$ cat config.mk
export PLATFORM = asap7
export DESIGN_NAME = mem_req_arbiter_flat
export DESIGN_NICKNAME = d
export VERILOG_FILES = /design/src/rtl/mem_req_arbiter_pkg.sv /design/src/rtl/mem_req_arbiter_if.sv /design/src/rtl/mem_rsp_align.sv /design/src/rtl/mem_req_arbiter.sv /design/src/flat_wrapper.sv
export SDC_FILE = /design/constraint.sdc
export NUM_CORES = 1
export LEC_CHECK = 0
export BUFFER_PORTS_ARGS = -buffer_cell BUFx2_ASAP7_75t_R
export CORE_ASPECT_RATIO = 0.8
export CORE_MARGIN = 0.75
export CORE_UTILIZATION = 50
export CORNER = BC
export CTS_CLUSTER_SIZE = 28
export DETAILED_ROUTE_END_ITERATION = 8
export GPL_TIMING_DRIVEN = 0
export PLACE_DENSITY_LB_ADDON = 0.15
export SLEW_MARGIN = 20
export SYNTH_ARGS = -nofsm -noshare
export SYNTH_HDL_FRONTEND = slang
export SYNTH_SLANG_ARGS = --single-unit
$ cat constraint.sdc
# times in ps, capacitances in fF
create_clock -name cpu_clk -period 280 [get_ports cpu_clk]
set_clock_uncertainty 10 [all_clocks]
set_input_delay 70 -clock cpu_clk [delete_from_list [all_inputs] [get_ports cpu_clk]]
set_output_delay 70 -clock cpu_clk [all_outputs]
set_load 5 [all_outputs]
$ cat src/rtl/mem_req_arbiter_pkg.sv
// Shared definitions for the memory request arbiter: FSM states, port ids
// and the controller access-width codes.
package mem_req_arbiter_pkg;

    typedef enum logic [2:0] {
        ST_IDLE,
        ST_ISSUE,
        ST_WAIT,
        ST_RESP,
        ST_DRAIN
    } state_t;

    typedef enum logic {
        PORT_I = 1'b0,
        PORT_D = 1'b1
    } port_t;

    // Controller access-width codes, shared with the DDR2 controller.
    localparam logic [1:0] RAM_WIDTH8  = 2'd0;
    localparam logic [1:0] RAM_WIDTH16 = 2'd1;
    localparam logic [1:0] RAM_WIDTH32 = 2'd2;
    localparam logic [1:0] RAM_WIDTH64 = 2'd3;

endpackage

$ cat src/rtl/mem_req_arbiter_if.sv
// Bundles the fetch port, load/store port and controller strobe/complete port.
// slave = arbiter view, master = CPU/controller environment view.
interface mem_req_arbiter_if #(
    parameter int unsigned ADDR_W = 28
);
    logic              i_req;
    logic [ADDR_W-1:0] i_addr;
    logic              i_ack;
    logic              i_rsp_valid;
    logic [31:0]       i_rsp_data;
    logic              i_rsp_err;

    logic              d_req;
    logic              d_we;
    logic [ADDR_W-1:0] d_addr;
    logic [1:0]        d_width;
    logic              d_signed;
    logic [63:0]       d_wdata;
    logic              d_ack;
    logic              d_rsp_valid;
    logic [63:0]       d_rsp_data;
    logic              d_rsp_err;

    logic [ADDR_W-1:0] mem_addr;
    logic [ADDR_W-1:0] mem_read_addr;
    logic [1:0]        mem_width;
    logic [63:0]       mem_data_in;
    logic [63:0]       mem_data_out;
    logic              mem_rstrobe;
    logic              mem_wstrobe;
    logic              mem_complete;
    logic              mem_ready;

    modport slave (
        input  i_req, i_addr,
        output i_ack, i_rsp_valid, i_rsp_data, i_rsp_err,
        input  d_req, d_we, d_addr, d_width, d_signed, d_wdata,
        output d_ack, d_rsp_valid, d_rsp_data, d_rsp_err,
        output mem_addr, mem_read_addr, mem_width, mem_data_in,
        output mem_rstrobe, mem_wstrobe,
        input  mem_data_out, mem_complete, mem_ready
    );

    modport master (
        output i_req, i_addr,
        input  i_ack, i_rsp_valid, i_rsp_data, i_rsp_err,
        output d_req, d_we, d_addr, d_width, d_signed, d_wdata,
        input  d_ack, d_rsp_valid, d_rsp_data, d_rsp_err,
        input  mem_addr, mem_read_addr, mem_width, mem_data_in,
        input  mem_rstrobe, mem_wstrobe,
        output mem_data_out, mem_complete, mem_ready
    );

endinterface

$ cat src/rtl/mem_rsp_align.sv
// Right-justifies MSB-aligned controller read data for the given access width
// and zero- or sign-extends it to 64 bits.
module mem_rsp_align
    import mem_req_arbiter_pkg::*;
(
    input  logic [63:0] raw,
    input  logic [1:0]  width,
    input  logic        sign_ext,
    output logic [63:0] data
);

    always_comb begin
        data = '0;
        case (width)
            RAM_WIDTH8:  data = {{56{sign_ext & raw[63]}}, raw[63:56]};
            RAM_WIDTH16: data = {{48{sign_ext & raw[63]}}, raw[63:48]};
            RAM_WIDTH32: data = {{32{sign_ext & raw[63]}}, raw[63:32]};
            default:     data = raw;
        endcase
    end

endmodule

$ cat src/rtl/mem_req_arbiter.sv
// Round-robin arbiter of the fetch and load/store ports onto the single DDR2
// controller strobe/complete port, with completion timeout and drain.
module mem_req_arbiter
    import mem_req_arbiter_pkg::*;
#(
    parameter int unsigned TIMEOUT_CYCLES = 4096,
    parameter int unsigned ADDR_W         = 28
) (
    input  logic cpu_clk,
    input  logic rst_p,
    mem_req_arbiter_if.slave bus
);

    localparam int unsigned CNT_W = $clog2(TIMEOUT_CYCLES) + 1;
    localparam logic [CNT_W-1:0] CNT_LAST = CNT_W'(TIMEOUT_CYCLES - 1);

    state_t            state;
    port_t             rr_last;
    port_t             cur_port;
    logic              cur_we;
    logic              cur_signed;
    logic [CNT_W-1:0]  cnt;

    logic              grant_i;
    logic              grant_d;
    logic [ADDR_W-1:0] grant_addr;
    logic [63:0]       aligned;

    // On contention the port not granted last wins; a lone requester always wins.
    always_comb begin
        grant_i = 1'b0;
        grant_d = 1'b0;
        if (state == ST_IDLE && bus.mem_ready) begin
            if (bus.i_req && bus.d_req) begin
                grant_d = (rr_last == PORT_I);
                grant_i = !grant_d;
            end else begin
                grant_i = bus.i_req;
                grant_d = bus.d_req;
            end
        end
        grant_addr = grant_d ? bus.d_addr : bus.i_addr;
    end

    mem_rsp_align u_align (
        .raw      (bus.mem_data_out),
        .width    (bus.mem_width),
        .sign_ext (cur_signed),
        .data     (aligned)
    );

    always_ff @(posedge cpu_clk) begin
        if (rst_p) begin
            state             <= ST_IDLE;
            rr_last           <= PORT_I;
            cur_port          <= PORT_I;
            cur_we            <= 1'b0;
            cur_signed        <= 1'b0;
            cnt               <= '0;
            bus.i_ack         <= 1'b0;
            bus.i_rsp_valid   <= 1'b0;
            bus.i_rsp_data    <= '0;
            bus.i_rsp_err     <= 1'b0;
            bus.d_ack         <= 1'b0;
            bus.d_rsp_valid   <= 1'b0;
            bus.d_rsp_data    <= '0;
            bus.d_rsp_err     <= 1'b0;
            bus.mem_addr      <= '0;
            bus.mem_read_addr <= '0;
            bus.mem_width     <= '0;
            bus.mem_data_in   <= '0;
            bus.mem_rstrobe   <= 1'b0;
            bus.mem_wstrobe   <= 1'b0;
        end else begin
            bus.i_ack       <= 1'b0;
            bus.d_ack       <= 1'b0;
            bus.mem_rstrobe <= 1'b0;
            bus.mem_wstrobe <= 1'b0;
            bus.i_rsp_valid <= 1'b0;
            bus.i_rsp_err   <= 1'b0;
            bus.i_rsp_data  <= '0;
            bus.d_rsp_valid <= 1'b0;
            bus.d_rsp_err   <= 1'b0;
            bus.d_rsp_data  <= '0;

            case (state)
                ST_IDLE: begin
                    if (grant_i || grant_d) begin
                        // Request fields stay latched until the next grant.
                        bus.mem_addr      <= grant_addr;
                        bus.mem_read_addr <= grant_addr;
                        state             <= ST_ISSUE;
                    end
                    if (grant_i) begin
                        bus.mem_width   <= RAM_WIDTH32;
                        bus.mem_data_in <= '0;
                        cur_we          <= 1'b0;
                        cur_signed      <= 1'b0;
                        cur_port        <= PORT_I;
                        rr_last         <= PORT_I;
                        bus.i_ack       <= 1'b1;
                    end else if (grant_d) begin
                        bus.mem_width   <= bus.d_width;
                        bus.mem_data_in <= bus.d_wdata;
                        cur_we          <= bus.d_we;
                        cur_signed      <= bus.d_signed;
                        cur_port        <= PORT_D;
                        rr_last         <= PORT_D;
                        bus.d_ack       <= 1'b1;
                    end
                end

                ST_ISSUE: begin
                    bus.mem_rstrobe <= !cur_we;
                    bus.mem_wstrobe <= cur_we;
                    cnt             <= '0;
                    state           <= ST_WAIT;
                end

                ST_WAIT: begin
                    if (bus.mem_complete) begin
                        if (cur_port == PORT_I) begin
                            bus.i_rsp_valid <= 1'b1;
                            bus.i_rsp_data  <= aligned[31:0];
                        end else begin
                            bus.d_rsp_valid <= 1'b1;
                            bus.d_rsp_data  <= cur_we ? 64'd0 : aligned;
                        end
                        state <= ST_RESP;
                    end else if (cnt == CNT_LAST) begin
                        if (cur_port == PORT_I) begin
                            bus.i_rsp_valid <= 1'b1;
                            bus.i_rsp_err   <= 1'b1;
                        end else begin
                            bus.d_rsp_valid <= 1'b1;
                            bus.d_rsp_err   <= 1'b1;
                        end
                        state <= ST_DRAIN;
                    end else begin
                        cnt <= cnt + 1'b1;
                    end
                end

                ST_RESP: state <= ST_IDLE;

                // The controller still owes a completion; swallow it before re-arbitrating.
                ST_DRAIN: begin
                    if (bus.mem_complete) begin
                        state <= ST_IDLE;
                    end
                end

                default: state <= ST_IDLE;
            endcase
        end
    end

endmodule
$ cat src/flat_wrapper.sv
// flat-port wrapper written by rule: the top's interface ports become plain ports
module mem_req_arbiter_flat import mem_req_arbiter_pkg::*;
#(
    parameter int unsigned TIMEOUT_CYCLES = 4096,
    parameter int unsigned ADDR_W         = 28
)
  (cpu_clk, rst_p, bus_i_req, bus_i_addr, bus_i_ack, bus_i_rsp_valid, bus_i_rsp_data, bus_i_rsp_err, bus_d_req, bus_d_we, bus_d_addr, bus_d_width, bus_d_signed, bus_d_wdata, bus_d_ack, bus_d_rsp_valid, bus_d_rsp_data, bus_d_rsp_err, bus_mem_addr, bus_mem_read_addr, bus_mem_width, bus_mem_data_in, bus_mem_rstrobe, bus_mem_wstrobe, bus_mem_data_out, bus_mem_complete, bus_mem_ready);
  mem_req_arbiter_if #(.ADDR_W(ADDR_W)) bus_i ();
  input  logic cpu_clk;
  input  logic rst_p;
  input wire logic [$bits(bus_i.i_req)-1:0] bus_i_req;
  input wire logic [$bits(bus_i.i_addr)-1:0] bus_i_addr;
  output wire logic [$bits(bus_i.i_ack)-1:0] bus_i_ack;
  output wire logic [$bits(bus_i.i_rsp_valid)-1:0] bus_i_rsp_valid;
  output wire logic [$bits(bus_i.i_rsp_data)-1:0] bus_i_rsp_data;
  output wire logic [$bits(bus_i.i_rsp_err)-1:0] bus_i_rsp_err;
  input wire logic [$bits(bus_i.d_req)-1:0] bus_d_req;
  input wire logic [$bits(bus_i.d_we)-1:0] bus_d_we;
  input wire logic [$bits(bus_i.d_addr)-1:0] bus_d_addr;
  input wire logic [$bits(bus_i.d_width)-1:0] bus_d_width;
  input wire logic [$bits(bus_i.d_signed)-1:0] bus_d_signed;
  input wire logic [$bits(bus_i.d_wdata)-1:0] bus_d_wdata;
  output wire logic [$bits(bus_i.d_ack)-1:0] bus_d_ack;
  output wire logic [$bits(bus_i.d_rsp_valid)-1:0] bus_d_rsp_valid;
  output wire logic [$bits(bus_i.d_rsp_data)-1:0] bus_d_rsp_data;
  output wire logic [$bits(bus_i.d_rsp_err)-1:0] bus_d_rsp_err;
  output wire logic [$bits(bus_i.mem_addr)-1:0] bus_mem_addr;
  output wire logic [$bits(bus_i.mem_read_addr)-1:0] bus_mem_read_addr;
  output wire logic [$bits(bus_i.mem_width)-1:0] bus_mem_width;
  output wire logic [$bits(bus_i.mem_data_in)-1:0] bus_mem_data_in;
  output wire logic [$bits(bus_i.mem_rstrobe)-1:0] bus_mem_rstrobe;
  output wire logic [$bits(bus_i.mem_wstrobe)-1:0] bus_mem_wstrobe;
  input wire logic [$bits(bus_i.mem_data_out)-1:0] bus_mem_data_out;
  input wire logic [$bits(bus_i.mem_complete)-1:0] bus_mem_complete;
  input wire logic [$bits(bus_i.mem_ready)-1:0] bus_mem_ready;
  assign bus_i.i_req = bus_i_req;
  assign bus_i.i_addr = bus_i_addr;
  assign bus_i_ack = bus_i.i_ack;
  assign bus_i_rsp_valid = bus_i.i_rsp_valid;
  assign bus_i_rsp_data = bus_i.i_rsp_data;
  assign bus_i_rsp_err = bus_i.i_rsp_err;
  assign bus_i.d_req = bus_d_req;
  assign bus_i.d_we = bus_d_we;
  assign bus_i.d_addr = bus_d_addr;
  assign bus_i.d_width = bus_d_width;
  assign bus_i.d_signed = bus_d_signed;
  assign bus_i.d_wdata = bus_d_wdata;
  assign bus_d_ack = bus_i.d_ack;
  assign bus_d_rsp_valid = bus_i.d_rsp_valid;
  assign bus_d_rsp_data = bus_i.d_rsp_data;
  assign bus_d_rsp_err = bus_i.d_rsp_err;
  assign bus_mem_addr = bus_i.mem_addr;
  assign bus_mem_read_addr = bus_i.mem_read_addr;
  assign bus_mem_width = bus_i.mem_width;
  assign bus_mem_data_in = bus_i.mem_data_in;
  assign bus_mem_rstrobe = bus_i.mem_rstrobe;
  assign bus_mem_wstrobe = bus_i.mem_wstrobe;
  assign bus_i.mem_data_out = bus_mem_data_out;
  assign bus_i.mem_complete = bus_mem_complete;
  assign bus_i.mem_ready = bus_mem_ready;
  mem_req_arbiter #(.TIMEOUT_CYCLES(TIMEOUT_CYCLES), .ADDR_W(ADDR_W)) u_core (.cpu_clk(cpu_clk), .rst_p(rst_p), .bus(bus_i));
endmodule
==> results of run 1 <==
cells in the mapped netlist, types with 6 or more instances:
library cell  number  share of area
AND2x2           103          0.068
AND3x1            12         0.0079
AO21x1            77          0.051
AO32x1            62          0.055
AOI22x1            6         0.0066
BUFx2             85          0.047
BUFx3             11         0.0073
DFFHQNx1         217           0.48
INVx1            237          0.078
NAND2x1           24          0.016
NOR2x1            53          0.035
OA211x2           22          0.019
OA21x2           111          0.085
OAI21x1            7         0.0062
OR2x2              8         0.0053
OR3x1              8         0.0053
where the power goes:
part           switching, mW  internal, mW  total (mW)
registers             0.0116          1.22        1.23
clock network          0.418         0.512       0.930
logic                  0.279         0.252       0.531
total                  0.708          1.99        2.70
metal layers:
layer | vias to the layer above | wire [um]
M7 | - | 0
M6 | 0 | 0
M5 | 0 | 215
M4 | 243 | 564
M3 | 928 | 1520
M2 | 5433 | 1200
M1 | 4427 | -
flip-flops by register name, summed over array words and instances (netlist names), 2 cells and up:
signal / count
u_core.bus.i_rsp_data: 32
u_core.bus.d_rsp_data: 64
u_core.bus.mem_data_in: 64
u_core.cnt: 13
u_core.bus.mem_addr: 28
u_core.state: 3
u_core.bus.mem_width: 2
worst paths after layout:
check	from	to	slack, ps	cells past startpoint
max	u_core.bus.mem_width[0]	bus_mem_width[0]	12	4
min	bus_d_width[1]	u_core.bus.mem_width[1]	5	2
max reg2reg	u_core.cnt[2]	u_core.cnt[4]	53	5
min reg2reg	u_core.cnt[7]	u_core.cnt[7]	31	1
area by class of cell:
class                           count  area, um2
Buffer                             97       7.33
Clock buffer                       42       5.90
Clock inverter                      1      0.350
Fill cell                        1424       83.4
Inverter                          238       10.5
Multi-Input combinational cell    523       51.6
Sequential cell                   217       63.3
Tap cell                          106       3.09
Timing Repair Buffer              480       35.0
critical path, stage by stage, from the launching register on:
cell	delay [ps]
DFFHQNx1	36
BUFx3	19
INVx3	12
BUFx3	22
BUFx2	23
repair_timing:
action	4_1_cts	5_1_grt
gates resized for setup	2	2
setup endpoints to repair	1	1
hold buffers	57	5
endpoints found under the hold margin	57	5
kinds of logic after synthesis:
family / after synthesis
compound gates: 300
buf+inv: 335
flops: 217
simple gates: 223
==> results.ini, run 1 <==
[timing]
slew_headroom=0.824
report.final.slew_viol_count=0
setup_viol=0
setup_tns_ps=0
grt_setup_unrepaired=no
finalHoldViolations=0
max_freq_mhz=3740
fin_crit_ps=268
worst_slew_pin_slew_ps=56.2
timing.final.crit_share=0.956
timing.final.ws_setup_ps=12.3
timing.hold.ws_ps=4.99

[synth]
synthAdderAreaFrac=0
yosysSeqAreaShare=0.477
synth_area_um2=133
synth_comb_area_leader=compound AO/OA/AOI/OAI gates
synth_fp_nets=1269
synth_warnings=1
synth_compound_area_frac=0.239
synth.avg_cell_area_um2=0.123
synth_xor_area_frac=0
ys_ff_latch=217
synthDistinctLibCells=30
yosys.area_share.simple=0.150
synth_cells=1075
synthFlopType=DFFHQNx1
async_flop_share=0

[global_route]
grt_util_m4=0.0714
grt_pass1_vias=10600
grt_max_degree=13
gr-max-usage-layer=M2
grt_pass1_wl_mm=5.31
grt_use_total=0.130
overflow=0
grt_use_m2=0.280
gr-usage-m3=0.240

[place]
dp_hpwl_mm=2.78
pre_cts_slack_ps=19.6
io_buffers=418
dpl_cell_area_um2=166
dp.cells=1599
routabilityCongestion=0.600

[routing]
ant_nets=0
wl_per_cell_um=2.05
drc_errors=0
first_iter_violations=186
vias=11000
routed_wirelength_mm=3.50
vias_per_cell=6.47
drtPass1Iterations=4

[clock_network]
clk_pin_slew_worst_paths_ps=12
cts_setup_buffers=0
ctsHtreeMaxLevel=1
cts.root.buffer_cell=BUFx4
clockBufferDepth=3
clock-sinks=217
cts_buffers=25
tritoncts=built
clk_latency_ps=71

[finish]
final_common_cell=BUFx2
drive_above_1_share=0.548
instances_no_fill=1704
antennaDiodeCount=0
area_delta_synth_final_pct=33.5
postLayoutCoreUtil=0.680
post-route-cell-area_um2=177
final_nets=1776
layout_common_cells=BUFx2, INVx1, DFFHQNx1, OA21x2, AND2x2

[die]
core_um2=260
ios=420
fp.dieW_um=19.7
start_util=0.509
row_count=53
die_area_um2=317
die_y_um=16.1

[flow_run]
maxCapViolCount=0

[setup_path]
crit_fanout=10
worstSetupStartpointType=flip-flop
criticalPathCategory=reg2out
cp-end-kind=primary output
crit_arrival_ps=188
required_ps=200

[status]
status=finished, final reports clean

[power]
vdd.ir_drop.worst_uv=4130
power_leakage_nw=113
powerDensity_nw_per_um2=15200
p_total_mw=2.70

[min_path]
min_path_type=in2reg

Note: power is estimated with default switching activity, not from simulation.
==> run 2, diff against run 1 <==
==> constraint.sdc (replaced) <==
# times in ps, capacitances in fF
create_clock -name cpu_clk -period 280 [get_ports cpu_clk]
set_clock_uncertainty 10 [all_clocks]
set_input_delay 28 -clock cpu_clk [delete_from_list [all_inputs] [get_ports cpu_clk]]
set_output_delay 28 -clock cpu_clk [all_outputs]
set_load 5 [all_outputs]
==> results.ini, run 2 (synthesized netlist as in run 1, its figures left out) <==
[status]
status=finished, final reports clean

[routing]
vias=14400
drc_errors=0
drtPass1Iterations=4
vias_per_cell=6.60
routed_wirelength_mm=4.86
ant_nets=0
wl_per_cell_um=2.23
first_iter_violations=250

[clock_network]
clk_latency_ps=72
tritoncts=built
cts.root.buffer_cell=BUFx4
ctsHtreeMaxLevel=1
clockBufferDepth=3
clk_pin_slew_worst_paths_ps=13
cts_buffers=25
clock-sinks=217
cts_setup_buffers=0

[die]
ios=420
fp.dieW_um=19.7
core_um2=260
die_area_um2=317
start_util=0.509
die_y_um=16.1
row_count=53

[setup_path]
slowest_stage=DFFHQNx1
slowest_delay_ps=55
criticalPathCategory=reg2reg
required_ps=334
cp_cell_sequence=AND4x2 > OA211x2 > BUFx3 > BUFx3 > AND2x2 > AO21x1 > BUFx2 > OA21x2 > BUFx2
cp-end-kind=flip-flop
crit_arrival_ps=311
crit_fanout=10
worstSetupStartpointType=flip-flop

[place]
dp.cells=1599
dp_hpwl_mm=2.78
dpl_cell_area_um2=166
routabilityCongestion=0.600
io_buffers=418

[timing]
worst_slew_pin_slew_ps=60.3
report.final.slew_viol_count=0
grt_setup_unrepaired=no
finalHoldViolations=0
fin_crit_ps=257
timing.hold.ws_ps=2.13
setup_viol=0
slew_headroom=0.811
max_freq_mhz=3890
timing.final.crit_share=0.918
setup_tns_ps=0

[min_path]
min_path_type=in2reg

[global_route]
gr-usage-m3=0.320
grt_pass1_vias=12500
grt_pass1_wl_mm=6.34
overflow=0
gr-max-usage-layer=M3
grt_use_total=0.155
grt_util_m4=0.0736
grt_use_m2=0.315
grt_max_degree=13

[power]
clkPwrFrac=0.327
pwr-share-seq=0.427
comb_power_share=0.246
power_leakage_nw=136
netSwitchingFraction=0.273
powerDensity_nw_per_um2=13700
switchingPower_mw=0.791
p_int_mw=2.11
vdd.ir_drop.worst_uv=4250

[finish]
post-route-cell-area_um2=212
layout_common_cells=BUFx2, INVx1, DFFHQNx1, OA21x2, AND2x2
antennaDiodeCount=0
drive_above_1_share=0.651
largest_registers=u_core.bus.d_rsp_data (64), u_core.bus.mem_data_in (64), u_core.bus.i_rsp_data (32)
final_common_cell=BUFx2
area_delta_synth_final_pct=59.8
final_nets=2255
instances_no_fill=2183
final.fill_count=1012

[flow_run]
maxCapViolCount=0

==> run 2: power groups by stage <==
| stage | Clock, mW | Sequential (mW) | Combinational (mW) |
|---|---|---|---|
| floorplan | 0 | 1.27 | 0.354 |
| global placement | 0 | 1.27 | 0.506 |
| detailed placement | 0 | 1.27 | 0.509 |
| CTS | 0.935 | 1.23 | 0.612 |
| global route | 0.979 | 1.24 | 0.729 |
| finish | 0.948 | 1.24 | 0.712 |
==> run 2: path summary, 6_finish.rpt <==
check | startpoint | end | slack, ps | cells after the start
min | bus_mem_data_out[10] | u_core.bus.d_rsp_data[10] | 2 | 6
max | u_core.state[0] | u_core.bus.mem_addr[11] | 23 | 9
min reg2reg | u_core.cur_we | u_core.bus.mem_rstrobe | 30 | 1
max reg2reg | u_core.state[0] | u_core.bus.mem_addr[11] | 23 | 9
==> run 2: final cells by class <==
| type | count | area (um2) | share of cell area |
|---|---|---|---|
| inverter | 238 | 10.4 | 0.0492 |
| sequential | 217 | 63.3 | 0.299 |
| tap | 106 | 3.09 | 0.0146 |
| timing repair buffer | 959 | 69.9 | 0.330 |
| clock inverter | 1 | 0.350 | 0.00165 |
| multi-input combinational | 523 | 51.6 | 0.243 |
| clock buffer | 42 | 5.90 | 0.0279 |
| buffer | 97 | 7.30 | 0.0345 |
==> run 2: through the flow <==
step           total power [mW]   util  setup WS [ps]
2_1_floorplan              1.62      -           67.9
3_3_place_gp               1.78  0.638           54.6
3_5_place_dp               1.78  0.638           54.6
4_1_cts                    2.78  0.754           26.3
5_1_grt                    2.94  0.814           17.3
6_report                   2.90  0.814           23.0
==> run 2: critical path: cells and delay by family, from the launching register on <==
kind            cells  cell delay, ps
compound gates      3              51
buf+inv             4              66
flops               1              55
simple gates        2              60
==> run 2: repair_timing <==
action                                  in CTS  in global routing
endpoints found under the setup margin       0                  0
endpoints found under the hold margin      205                154
hold buffers                               329                212
gates resized for setup                      0                  0
==> run 2: layer usage <==
| metal | vias to the layer above | wire length (um) |
|---|---|---|
| M1 | 5385 | - |
| M2 | 7154 | 1410 |
| M3 | 1568 | 2370 |
| M4 | 305 | 820 |
| M5 | 2 | 262 |
| M6 | 0 | 0 |
| M7 | - | 0 |
==> run 3, diff against run 2 <==
- RECOVER_POWER: default -> 50
==> results.ini, run 3 (synthesized netlist as in run 1, its figures left out) <==
[status]
status=finished, final reports clean

[place]
dp_hpwl_mm=2.78
dpl_cell_area_um2=166
io_buffers=418
routabilityCongestion=0.600

[timing]
worst_slew_pin_slew_ps=75.1
grt_setup_unrepaired=no
finalHoldViolations=0
fin_crit_ps=263
timing.final.crit_share=0.939
slew_headroom=0.765
setup_viol=0
report.final.slew_viol_count=0
setup_tns_ps=0
max_freq_mhz=3800

[routing]
wl_m2_mm=1.41
dr_wl_m4_um=816
ant_nets=0
first_iter_violations=265
vias_per_cell=6.61
route.m3.wl_mm=2.37
vias=14400
drc_errors=0
wl_per_cell_um=2.23
drtPass1Iterations=4
routed_wirelength_mm=4.86

[finish]
largest_registers=u_core.bus.d_rsp_data (64), u_core.bus.mem_data_in (64), u_core.bus.i_rsp_data (32)
antennaDiodeCount=0
layout_common_cells=BUFx2, INVx1, DFFHQNx1, OA21x2, AND2x2
post-route-cell-area_um2=212
final_nets=2255
area_delta_synth_final_pct=59.7
final_common_cell=BUFx2
drive_above_1_share=0.650

[setup_path]
rr_worst_depth=9
required_ps=334
worstSetupStartpointType=flip-flop
crit_fanout=10
reg2reg_slack_ps=17
crit_arrival_ps=317
cp-end-kind=flip-flop
r2r-start=u_core.state[0]
r2r_end=u_core.bus.mem_addr[11]
criticalPathCategory=reg2reg

[die]
core_um2=260
ios=420
die_area_um2=317
start_util=0.509
die_y_um=16.1
row_count=53
fp.dieW_um=19.7

[min_path]
min_from=bus_mem_data_out[10]
min_path_type=in2reg
holdPathEnd=u_core.bus.d_rsp_data[10]
holdPathStages=6

[clock_network]
tritoncts=built
cts.root.buffer_cell=BUFx4
clockBufferDepth=3
cts_buffers=25
clock-sinks=217
cts_hold_buf=329
clk_latency_ps=72
cts_setup_buffers=0
clk_pin_slew_worst_paths_ps=13
ctsHtreeMaxLevel=1
ctsResizeCount=0

[flow_run]
maxCapViolCount=0

[global_route]
grt_use_total=0.155
grt_pass1_wl_mm=6.34
overflow=0
grt_max_degree=13
grt_pass1_vias=12500

[power]
power_leakage_nw=136
vdd.ir_drop.worst_uv=4260
powerDensity_nw_per_um2=13700

## run 3: worst max-delay path: stages (launching register included)
cell      delay [ps]
DFFHQNx1          54
AND4x1            45
OA211x2           27
BUFx3             18
BUFx3             21
AND2x2            19
AO21x1            13
BUFx2             14
OA21x2            15
BUFx2             14
## run 3: layer usage
metal / share of wire / GRT usage / vias to the layer above
M5: 0.054 / 0.0503 / 0
M2: 0.29 / 0.315 / 7197
M4: 0.17 / 0.0736 / 304
M1: - / - / 5385
M6: 0 / 0 / 0
M7: 0 / 0 / -
M3: 0.49 / 0.320 / 1535
## run 3: stage by stage
stage                util  hold WS, ps  setup WS [ps]  instances  power [mW]
detailed placement  0.638         30.0           54.6       1599        1.78
finish              0.813         1.79           17.0       2183        2.90
global placement    0.638         30.2           54.6       1599        1.78
global route        0.813       -0.229           15.4       2183        2.94
floorplan               -         20.6           67.9       1075        1.62
CTS                 0.754        -26.8           26.3       1971        2.78
## run 3: cell type report
cell class | instances | area [um2]
Buffer | 97 | 7.29
Tap cell | 106 | 3.09
Inverter | 238 | 10.4
Clock inverter | 1 | 0.350
Clock buffer | 42 | 5.90
Sequential cell | 217 | 63.3
Fill cell | 1015 | 48.6
Multi-Input combinational cell | 523 | 51.6
Timing Repair Buffer | 959 | 69.9
## run 3: worst max path at each step
stage                            start  cells after the start                        end
3_5_place_dp           u_core.state[1]                      7  u_core.bus.d_rsp_data[38]
4_1_cts        u_core.bus.mem_width[0]                      4           bus_mem_width[0]
3_3_place_gp             u_core.cnt[2]                      5              u_core.cnt[8]
2_1_floorplan            u_core.cnt[2]                      5             u_core.cnt[12]
5_1_grt                u_core.state[0]                      9    u_core.bus.mem_addr[11]
6_report               u_core.state[0]                      9    u_core.bus.mem_addr[11]
## run 3: power breakdown
group	total, mW	leakage, nW	internal (mW)	switching, mW
clock network	0.949	4.96	0.513	0.436
registers	1.24	35.6	1.22	0.0148
logic	0.712	95.5	0.371	0.341
total	2.90	136	2.10	0.792
